**config.mk**
```make
export PLATFORM = ihp-sg13g2
export DESIGN_NAME = bitstream_loader
export DESIGN_NICKNAME = d
export VERILOG_FILES = /design/src/rtl/bitstream_loader.sv
export SDC_FILE = /design/constraint.sdc
export NUM_CORES = 1
export LEC_CHECK = 0
export ABC_AREA = 0
export BUFFER_PORTS_ARGS = -buffer_cell sg13g2_buf_2
export CORE_ASPECT_RATIO = 1.4
export CORE_MARGIN = 22
export CORE_UTILIZATION = 59
export CTS_CLUSTER_SIZE = 5
export DETAILED_ROUTE_END_ITERATION = 16
export HOLD_SLACK_MARGIN = 0.1
export PLACE_DENSITY = 0.95
export SLEW_MARGIN = 10
export SYNTH_ARGS = -nofsm -noshare
export SYNTH_HDL_FRONTEND = slang
export SYNTH_SLANG_ARGS = --single-unit
```
**constraint.sdc**
```tcl
create_clock -name CLK -period 3.5 [get_ports CLK]
set_clock_uncertainty 0.2 [all_clocks]
set_input_delay 0.175 -clock CLK [delete_from_list [all_inputs] [get_ports CLK]]
set_output_delay 0.175 -clock CLK [all_outputs]
set_load 0.03 [all_outputs]
```
**src/rtl/bitstream_loader.sv**
```systemverilog
// bitstream_loader: packs a byte stream (MSB-first, big-endian) into 32-bit
// configuration words and writes them to the fabric's self-write port with
// programmable setup/hold pacing around a one-cycle strobe.
// Optional feature macro: BITSTREAM_LOADER_CHECKSUM_EN adds a 32-bit
// modular sum of every strobed word on the checksum output.
//
// Byte handshake: a byte is transferred on every rising CLK edge where
// byte_valid && byte_ready; byte_data must be stable while byte_valid is high,
// byte_ready is only asserted in FETCH and is withdrawn during an abort cycle.
module bitstream_loader #(
    parameter int SETUP_CYCLES = 2,
    parameter int HOLD_CYCLES  = 2,
    parameter int CNT_W        = 16
) (
    input  logic             CLK,
    input  logic             reset,
    input  logic             start,
    input  logic             abort,
    input  logic [CNT_W-1:0] num_words,
    input  logic [7:0]       byte_data,
    input  logic             byte_valid,
    output logic             byte_ready,
    output logic [31:0]      SelfWriteData,
    output logic             SelfWriteStrobe,
    output logic             busy,
    output logic             done,
    output logic [CNT_W-1:0] words_written,
    output logic [2:0]       dbg_state
`ifdef BITSTREAM_LOADER_CHECKSUM_EN
    ,
    output logic [31:0]      checksum
`endif
);

    localparam logic [2:0] S_IDLE   = 3'd0;
    localparam logic [2:0] S_FETCH  = 3'd1;
    localparam logic [2:0] S_SETUP  = 3'd2;
    localparam logic [2:0] S_STROBE = 3'd3;
    localparam logic [2:0] S_HOLD   = 3'd4;
    localparam logic [2:0] S_DONE   = 3'd5;

    // One shared gap counter times both SETUP and HOLD.
    localparam int GAP_MAX = (SETUP_CYCLES > HOLD_CYCLES) ? SETUP_CYCLES : HOLD_CYCLES;
    localparam int GAP_W   = (GAP_MAX < 2) ? 1 : $clog2(GAP_MAX + 1);
    localparam logic [GAP_W-1:0] SETUP_LAST = GAP_W'(SETUP_CYCLES - 1);
    localparam logic [GAP_W-1:0] HOLD_LAST  = GAP_W'(HOLD_CYCLES - 1);

    logic [2:0]       state;
    logic [2:0]       next_state;
    logic [GAP_W-1:0] gap_cnt;
    logic [1:0]       byte_cnt;
    logic [23:0]      shift_reg;
    logic [CNT_W-1:0] num_q;

    logic accept;
    logic word_complete;
    logic setup_end;
    logic hold_end;
    logic start_ok;
    logic strobe_ok;

    assign start_ok      = (state == S_IDLE) && start && !abort;
    assign accept        = byte_valid && byte_ready;
    assign word_complete = accept && (byte_cnt == 2'd3);
    assign setup_end     = (state == S_SETUP) && (gap_cnt == SETUP_LAST);
    assign hold_end      = (state == S_HOLD) && (gap_cnt == HOLD_LAST);
    assign strobe_ok     = (state == S_STROBE) && !abort;

    // Next-state selection; abort overrides every transition.
    always_comb begin
        next_state = state;
        case (state)
            S_IDLE:   if (start_ok) next_state = (num_words == '0) ? S_DONE : S_FETCH;
            S_FETCH:  if (word_complete) next_state = S_SETUP;
            S_SETUP:  if (setup_end) next_state = S_STROBE;
            S_STROBE: next_state = S_HOLD;
            S_HOLD:   if (hold_end) next_state = (words_written == num_q) ? S_DONE : S_FETCH;
            S_DONE:   next_state = S_IDLE;
            default:  next_state = S_IDLE;
        endcase
        if (abort) next_state = S_IDLE;
    end

    // State register.
    always_ff @(posedge CLK or posedge reset) begin
        if (reset) state <= S_IDLE;
        else       state <= next_state;
    end

    // Gap counter: counts while staying in SETUP or HOLD, zero otherwise.
    always_ff @(posedge CLK or posedge reset) begin
        if (reset) begin
            gap_cnt <= '0;
        end else if (((state == S_SETUP) || (state == S_HOLD)) && (next_state == state)) begin
            gap_cnt <= gap_cnt + GAP_W'(1);
        end else begin
            gap_cnt <= '0;
        end
    end

    // Byte packing; the output word only changes on the 4th-byte edge.
    always_ff @(posedge CLK or posedge reset) begin
        if (reset) begin
            byte_cnt      <= 2'd0;
            shift_reg     <= 24'd0;
            SelfWriteData <= 32'd0;
        end else if (abort || (state != S_FETCH)) begin
            byte_cnt <= 2'd0;
        end else if (accept) begin
            if (byte_cnt == 2'd3) begin
                SelfWriteData <= {shift_reg, byte_data};
                byte_cnt      <= 2'd0;
            end else begin
                shift_reg <= {shift_reg[15:0], byte_data};
                byte_cnt  <= byte_cnt + 2'd1;
            end
        end
    end

    // Word bookkeeping: latch length on start, count strobes up to the length.
    always_ff @(posedge CLK or posedge reset) begin
        if (reset) begin
            num_q         <= '0;
            words_written <= '0;
        end else if (start_ok) begin
            num_q         <= num_words;
            words_written <= '0;
        end else if (strobe_ok && (words_written != num_q)) begin
            words_written <= words_written + CNT_W'(1);
        end
    end

`ifdef BITSTREAM_LOADER_CHECKSUM_EN
    // Running modular sum of strobed words, cleared on start.
    always_ff @(posedge CLK or posedge reset) begin
        if (reset)          checksum <= 32'd0;
        else if (start_ok)  checksum <= 32'd0;
        else if (strobe_ok) checksum <= checksum + SelfWriteData;
    end
`endif

    // Decoded outputs; the strobe falls with the state on an async reset.
    always_comb begin
        byte_ready      = (state == S_FETCH) && !abort;
        SelfWriteStrobe = strobe_ok;
        busy            = (state != S_IDLE);
        done            = (state == S_DONE);
        dbg_state       = state;
    end

endmodule

```
==> results.tsv, run 1 <==
metric	value	unit
num_vias	3025	
min_period	2.37	ns
tightest_slew	0.444	ns
cts_buffer_depth	2	
outcome	complete, but fails checks	
drv_fanout	1	
final_util	73.7	%
final.setup.tns	0	ns
cts_resized	0	
avgRoutedWirePerCell	31.1	um
port-buffer-count	83	
tritoncts	done	
cts-htree-levels	4	
cp-start-kind	register	
vias_per_cell	6.36	
synth_cells	326	
leakagePower	0.290	uW
grt_use_total	8.39	%
rsz0062_at_grt	false	
fin_hold_ws	0.117	ns
syn_nets	355	
syn-cell-area	7650	um^2
tap_cells	0	
seq_area_frac_synth	60.8	%
combinationalPowerShare	7.9	%
yosys-top-cells-count	dfrbpq_1, mux2_1, xnor2_1, o21ai_1, a21oi_1	
rows	35	
grt_max_degree	17	
initial_core_util	60.2	%
grt.overflow.total	0	
wl	14800	um
ys.flop_type	dfrbpq_1	
largest_reg_flops	32	
coreArea	12700	um^2
yosysMostFrequentCell	dfrbpq_1	
clk_latency	0.33	ns
grt_pass1_wl	22700	um
cts_buffers	17	
power_frac_seq	68.8	%
ys_ff_latch	95	
fmax	421	MHz
violations	max-fanout violations	
cp.arrival	2.39	ns
fin_crit_sh	67.8	%
dieWidth	140	um
die_area	25100	um^2
irDropWorstVdd	0.00288	V
finalHoldViolCount	0	
p_sw	392	uW
slew_headroom	82.3	%
drtAntennaViolNets	0	
gp_congestion	0.534	
synthTopCellsByArea	dfrbpq_1, mux2_1, xnor2_1, o21ai_1, or3_1	
swShare	15.4	%
yosys_warnings	1	
antenna_found_initial	0	
cts.sinks	95	
area_delta_synth_final	22.4	%
first_pass_iters	4	
grt_pass1_vias	3133	
crit_fanout	8	
end_kind	register	
fillers	478	
pwr-share-clk	23.2	%
drt_iter0_drc	245	
drc	0	
maxCapViolCount	0	
p_int	2150	uW
yosys.cell_types.count	29	
required	3.51	ns
hpwl	11100	um
die_y	179	um
yosysTopAreaCell	dfrbpq_1	
hp-class	reg -> reg	
setup_viol	0	
synth_top_area_share	60.8	%
crit_type	reg -> reg	
slew_viol_final	0	
ioPinCount	84	
layout-drive-gt1-share	21.8	%
insertedDiodeCount	0	
path_clk_slew	0.04	ns
root_buffer	buf_4	
fin_nets	506	
powerDensity	272	nW/um^2
syn_avg_cell_area	23.5	um^2
[through the flow]
step                std cells  setup slack (ns)  cell area (um^2)  total power (uW)
floorplan                 326              1.28              7650              1870
global placement          424              1.61              8410              1920
detailed placement        424              1.42              8410              1940
CTS                       476              1.23              9370              2550
global route              476              1.01              9370              2620
finish                    476              1.13              9370              2550
[routing by layer]
metal / GRT usage [%] / wire [um]
Metal4: 0.817 / 804
Metal5: 0 / 0
Metal2: 23.7 / 8480
Metal3: 10.9 / 5510
[power by group through the flow]
| stage | logic [uW] | clock network (uW) | registers, uW |
|---|---|---|---|
| after detailed placement | 172 | 0 | 1770 |
| after floorplan | 130 | 0 | 1740 |
| final | 202 | 591 | 1750 |
| after CTS | 201 | 600 | 1750 |
| after global routing | 218 | 640 | 1770 |
| after global placement | 165 | 0 | 1760 |
[cell type report]
cell class                 instances  area, um^2  area share, %
clock buffer                      17         392           4.18
clock inverter                     1        5.44         0.0581
inverter                           7        39.9          0.426
multi-input combinational        207        2730           29.2
sequential                        95        4650           49.7
timing repair buffer             149        1540           16.4
[path summary, 6_finish.rpt]
| check | slack [ns] | to | cells after the start | start |
|---|---|---|---|---|
| setup / recovery | 1.13 | dbg_state[2]$_DFF_PP0_ | 9 | words_written[5]$_DFFE_PP0P_ |
| hold / removal | 0.12 | SelfWriteData[1]$_DFFE_PP0P_ | 1 | SelfWriteData[1]$_DFFE_PP0P_ |
| setup reg to reg | 1.13 | dbg_state[2]$_DFF_PP0_ | 9 | words_written[5]$_DFFE_PP0P_ |
| hold reg to reg | 0.12 | SelfWriteData[1]$_DFFE_PP0P_ | 1 | SelfWriteData[1]$_DFFE_PP0P_ |
| max in group asynchronous | 1.98 | shift_reg[21]$_DFFE_PP0P_ | 6 | reset |
| min in group asynchronous | 0.38 | shift_reg[10]$_DFFE_PP0P_ | 3 | reset |
[cells by family after synthesis]
kind of cell	Yosys count	synth area share (%)
XOR/XNOR	19	3.61
AO/OA/AOI/OAI	32	3.87
buffers and inverters	24	3.42
multiplexers	72	17.1
flip-flops	95	60.8
AND/OR/NAND/NOR	84	11.2
[what timing repair did]
action	CTS	global route
endpoints found under the setup margin	0	0
hold endpoints to repair	54	0
hold buffers	34	0
setup buffers	0	0
[layout by cell type (no fill, tap or decap)]
| master | n |
|---|---|
| or3_1 | 11 |
| and3_1 | 2 |
| a221oi_1 | 1 |
| nor4_2 | 1 |
| nand3_1 | 7 |
| dlygate4sd3_1 | 34 |
| buf_2 | 83 |
| nor2b_2 | 1 |
| inv_2 | 1 |
| buf_8 | 16 |
| nor2_1 | 6 |
| buf_1 | 32 |
| nor2_2 | 1 |
| nand2b_1 | 4 |
| and2_1 | 9 |
| nand2_1 | 10 |
| nor4_1 | 4 |
| nor3_1 | 9 |
| or4_1 | 1 |
| a21oi_1 | 14 |
| mux2_1 | 72 |
| buf_4 | 1 |
| nand3b_1 | 1 |
| and4_1 | 4 |
| o21ai_1 | 17 |
| nand4_1 | 11 |
| xnor2_1 | 19 |
| inv_1 | 7 |
| dfrbpq_1 | 95 |
| nor2b_1 | 2 |
[worst max-delay path: stages (launching register included)]
cell and delay [ns]:
dfrbpq_1 0.27, xnor2_1 0.14, nand4_1 0.16, nor4_2 0.34, buf_1 0.23, buf_1 0.20
buf_1 0.16, nor2_1 0.07, nor3_1 0.09, dlygate4sd3_1 0.40
Power figures use the tool's default switching activity.
==> run 2: changes to the inputs <==
CORE_UTILIZATION = 50   (was 59)
PLACE_DENSITY = 0.89   (was 0.95)
clock period = 1.95 ns   (was 3.5 ns; I/O delays follow)
==> run 2 against run 1 <==
Compared with the run above: the flow still finishes with violations (max-fanout violations); worst setup slack got worse by 0.90 ns; clock-buffer cell count did not move; sequential share of layout area fell by 1.9 points; via count barely moved; critical path depth fell by 2; final cell count rose by 0.63%; combinational power rose by 75%; global-route usage fell by 1.0 points; die area rose by 13%; cell area rose by 3.9%; power rose by 110%; sequential cell count did not move.
==> results.tsv, run 2 (synthesis gave the netlist of run 1 again) <==
metric	value	unit
r2r_start	words_written[5]$_DFFE_PP0P_	
num_vias	3024	
irDropWorstVdd	0.00552	V
dieWidth	149	um
fmax	580	MHz
slew_headroom	83.8	%
drtAntennaViolNets	0	
tritoncts	done	
gp_congestion	0.538	
grt_pass1_wl	23000	um
powerDensity	542	nW/um^2
crit_fanout	8	
finalHoldViolCount	0	
ioPinCount	84	
rsz0062_at_grt	false	
cp.arrival	1.69	ns
area_delta_synth_final	27.2	%
final_cell_mix	dfrbpq_1, buf_2, mux2_1	
cts_buffers	17	
hold_end	SelfWriteData[30]$_DFFE_PP0P_	
end_kind	register	
place_inst	430	
grt.overflow.total	0	
path_clk_slew	0.03	ns
fin_nets	509	
finalPower	5270	uW
dr_wl_metal3	6050	um
instances_no_fill	479	
fin_crit_sh	88.4	%
crit_type	reg -> reg	
die_area	28300	um^2
port-buffer-count	83	
cp_cell_sequence	xnor2_1, nand4_1, nor4_2, buf_2, buf_1, or4_1, a21oi_1	
ff2ff_setup_slack	0.23	ns
clk_latency	0.29	ns
setup_viol	0	
metal2Wirelength	8210	um
drv_fanout	1	
tightest_slew	0.406	ns
die_y	190	um
coreArea	15000	um^2
leakagePower	0.413	uW
rows	38	
worstHoldPathCells	1	
antenna_found_initial	0	
drt_iter0_drc	266	
required	1.92	ns
largest_reg_flops	32	
min_period	1.72	ns
hp-class	reg -> reg	
worstHoldStart	shift_reg[22]$_DFFE_PP0P_	
cts_setup_buffers	0	
grt_max_degree	17	
drc	0	
slew_viol_final	0	
cp-start-kind	register	
final.setup.tns	0	ns
fin_hold_ws	0.113	ns
cts_buffer_depth	2	
cts_resized	0	
final_common_cell	dfrbpq_1	
insertedDiodeCount	0	
r2r-end	words_written[4]$_DFFE_PP0P_	
critPathMaxStageDelay	0.28	ns
grt_use_total	7.37	%
root_buffer	buf_8	
tap_cells	0	
cts.sinks	95	
avgRoutedWirePerCell	31.1	um
first_pass_iters	4	
fillers	652	
rr_worst_depth	7	
vias_per_cell	6.31	
wl	14900	um
wl_metal4	626	um
outcome	complete, but fails checks	
hpwl	11100	um
initial_core_util	51.1	%
violations	max-fanout violations	
grt_pass1_vias	3187	
slowest_stage	dfrbpq_1	
maxCapViolCount	0	
cts-htree-levels	4	
layout-drive-gt1-share	23.2	%
-- run 2: changes by cell type in the layout (fill, tap and decap cells not counted) --
cell           change
inv_1              -1
buf_2              +6
buf_4              -1
buf_8             -15
buf_16            +16
inv_2              +1
dlygate4sd3_1      -3
-- run 2: worst max-delay path, delay by kind of cell, from the launching register on --
kind            cells  cell delay [ns]
flops               1             0.28
simple gates        3             0.60
compound gates      1             0.07
buf+inv             2             0.32
xor+xnor            1             0.14
-- run 2: what timing repair did --
item	CTS	global route
hold buffers	31	0
endpoints found under the hold margin	67	0
setup endpoints to repair	0	0
-- run 2: worst max path at each step --
stage | startpoint | endpoint | slack, ns | cells past startpoint
global placement | dbg_state[0]$_DFF_PP0_ | SelfWriteData[3]$_DFFE_PP0P_ | 0.30 | 6
finish | words_written[5]$_DFFE_PP0P_ | words_written[4]$_DFFE_PP0P_ | 0.23 | 7
floorplan | dbg_state[0]$_DFF_PP0_ | shift_reg[0]$_DFFE_PP0P_ | 0.44 | 7
CTS | dbg_state[0]$_DFF_PP0_ | shift_reg[18]$_DFFE_PP0P_ | 0.23 | 6
detailed placement | dbg_state[0]$_DFF_PP0_ | shift_reg[19]$_DFFE_PP0P_ | 0.26 | 6
global route | words_written[1]$_DFFE_PP0P_ | words_written[14]$_DFFE_PP0P_ | 0.11 | 7
-- run 2: stage by stage --
step           setup WS, ns  util (%)  area [um^2]
2_1_floorplan         0.443         -         7650
5_1_grt               0.107      65.0         9730
3_5_place_dp          0.258      56.6         8470
3_3_place_gp          0.296      56.6         8470
6_report              0.226      65.0         9730
4_1_cts               0.235      65.0         9730
-- run 2: area by class of cell --
class                           instances  area [um^2]  area share [%]
Timing Repair Buffer                  152         1550            15.9
Inverter                                7         41.7           0.429
Sequential cell                        95         4650            47.8
Clock buffer                           17          749            7.70
Multi-Input combinational cell        207         2730            28.1
Clock inverter                          1         5.44          0.0559
-- run 2: routing by layer --
metal	share of wire, %	up-vias	global-route usage (%)
Metal5	0	-	0
Metal1	-	1553	-
Metal3	41	96	10.7
Metal4	4.2	0	0.407
Metal2	55	1375	19.4
-- run 2: report_power, final --
group | switching [uW] | internal (uW)
Combinational | 129 | 224
Sequential | 128 | 3010
Clock | 547 | 1230
==> run 3: changes to the inputs <==
BUFFER_PORTS_ARGS = -buffer_cell sg13g2_buf_4   (was -buffer_cell sg13g2_buf_2)
==> run 3 against run 2 <==
Compared with the run above: the run still ends with max-fanout violations unresolved; via count about the same; sequential cell count is the same; hold slack improved by 0.0061 ns; clock-buffer cell count unchanged; die area did not move; power is 0.76% higher; sequential power about the same; cell area is 5.6% higher; worst setup slack got worse by 0.082 ns; first-iteration DRC count shrank 5.3%; critical endpoint is now shift_reg[7]$_DFFE_PP0P_.
==> results.tsv, run 3 (synthesis gave the netlist of run 1 again) <==
metric	value	unit
outcome	complete, but fails checks	
violations	max-fanout violations	
hp-class	reg -> reg	
wl	14600	um
irDropWorstVdd	0.00438	V
fillers	627	
dieWidth	149	um
power_frac_seq	59.2	%
final_util	68.7	%
fin_crit_sh	92.6	%
tritoncts	done	
drt_iter0_drc	252	
tap_cells	0	
slew_viol_final	0	
avgRoutedWirePerCell	30.1	um
use_metal3	10.7	%
p_sw	815	uW
final.setup.tns	0	ns
fin_hold_ws	0.119	ns
slowest_stage	dlygate4sd3_1	
critPathMaxStageDelay	0.38	ns
combinationalPowerShare	7.1	%
top_usage_layer	Metal2	
leakagePower	0.393	uW
cts-htree-levels	4	
rr_worst_depth	6	
powerDensity	517	nW/um^2
cts_setup_buffers	0	
antenna_found_initial	0	
insertedDiodeCount	0	
cts.sinks	95	
grt_pass1_wl	22800	um
min_period	1.81	ns
path_clk_slew	0.03	ns
num_vias	3025	
critPathBufInv	2	
required	1.93	ns
cts_buffer_depth	2	
use_metal4	0.212	%
cp-start-kind	register	
maxCapViolCount	0	
crit_type	reg -> reg	
p_int	4490	uW
initial_core_util	51.1	%
drc	0	
grt_pass1_vias	3209	
cts_buffers	17	
cp_cell_sequence	nor2b_2, nand2_1, inv_1, nand3_1, mux2_1, dlygate4sd3_1	
critPathTopFamily	simple AND/OR/NAND/NOR gates	
gp_congestion	0.535	
tightest_slew	0.309	ns
metal2Wirelength	8130	um
use_metal2	19.6	%
layout-drive-gt1-share	22.4	%
crit_fanout	7	
coreArea	15000	um^2
largest_reg_flops	32	
worstHoldPathCells	1	
cp.depth	6	
grt_max_degree	17	
finalHoldViolCount	0	
slew_headroom	87.7	%
area_delta_synth_final	34.4	%
swShare	15.4	%
rows	38	
fmax	554	MHz
grt.overflow.total	0	
pwr-share-clk	33.7	%
cp.arrival	1.78	ns
final_cell_mix	dfrbpq_1, buf_4, mux2_1	
die_area	28300	um^2
drtAntennaViolNets	0	
first_pass_iters	4	
die_y	190	um
drv_fanout	1	
port-buffer-count	83	
vias_per_cell	6.21	
hpwl	11200	um
setup_viol	0	
rsz0062_at_grt	false	
fin_nets	517	
ioPinCount	84	
wl_metal4	494	um
end_kind	register	
final_common_cell	dfrbpq_1	
root_buffer	buf_8	
clk_latency	0.30	ns
dr_wl_metal3	6020	um
grt_use_total	7.37	%
-- run 3: cell count changes in the layout (fill, tap and decap cells not counted), sizes merged --
cell | previous run | this run
buf | 138 | 142
dlygate4sd3 | 31 | 35
-- run 3: power by group through the flow --
| stage | combinational, uW | clock (uW) | sequential, uW |
|---|---|---|---|
| floorplan | 234 | 0 | 3120 |
| global placement | 313 | 0 | 3160 |
| detailed placement | 328 | 0 | 3170 |
| CTS | 380 | 1810 | 3150 |
| global route | 408 | 1870 | 3170 |
| finish | 379 | 1790 | 3140 |
-- run 3: final timing paths --
kind	from	endpoint	slack (ns)
max	dbg_state[0]$_DFF_PP0_	shift_reg[7]$_DFFE_PP0P_	0.14
min	shift_reg[17]$_DFFE_PP0P_	SelfWriteData[25]$_DFFE_PP0P_	0.12
max reg2reg	dbg_state[0]$_DFF_PP0_	shift_reg[7]$_DFFE_PP0P_	0.14
min reg2reg	shift_reg[17]$_DFFE_PP0P_	SelfWriteData[25]$_DFFE_PP0P_	0.12
max in group asynchronous	reset	words_written[8]$_DFFE_PP0P_	0.79
min in group asynchronous	reset	words_written[14]$_DFFE_PP0P_	0.24
-- run 3: final cells by class --
type,count,area (um^2),share of cell area (%)
Clock inverter,1,5.44,0.0530
Clock buffer,17,749,7.29
Multi-Input combinational cell,207,2730,26.6
Timing Repair Buffer,160,2090,20.4
Inverter,7,41.7,0.406
Sequential cell,95,4650,45.3
-- run 3: what timing repair did --
action | CTS | global route
hold buffers | 35 | 0
resized for setup | 0 | 0
endpoints found under the hold margin | 63 | 0
endpoints found under the setup margin | 0 | 0
-- run 3: metal layers --
metal | vias to the layer above | part of all wire [%]
Metal1 | 1569 | -
Metal2 | 1386 | 56
Metal3 | 70 | 41
Metal4 | 0 | 3.4
Metal5 | - | 0
-- run 3: stage by stage --
stage	setup WS, ns	area, um^2	cells	power [uW]
2_1_floorplan	0.443	7650	326	3360
3_3_place_gp	0.365	8950	434	3470
3_5_place_dp	0.303	8950	434	3490
4_1_cts	0.163	10300	487	5330
5_1_grt	0.0170	10300	487	5450
6_report	0.144	10300	487	5310
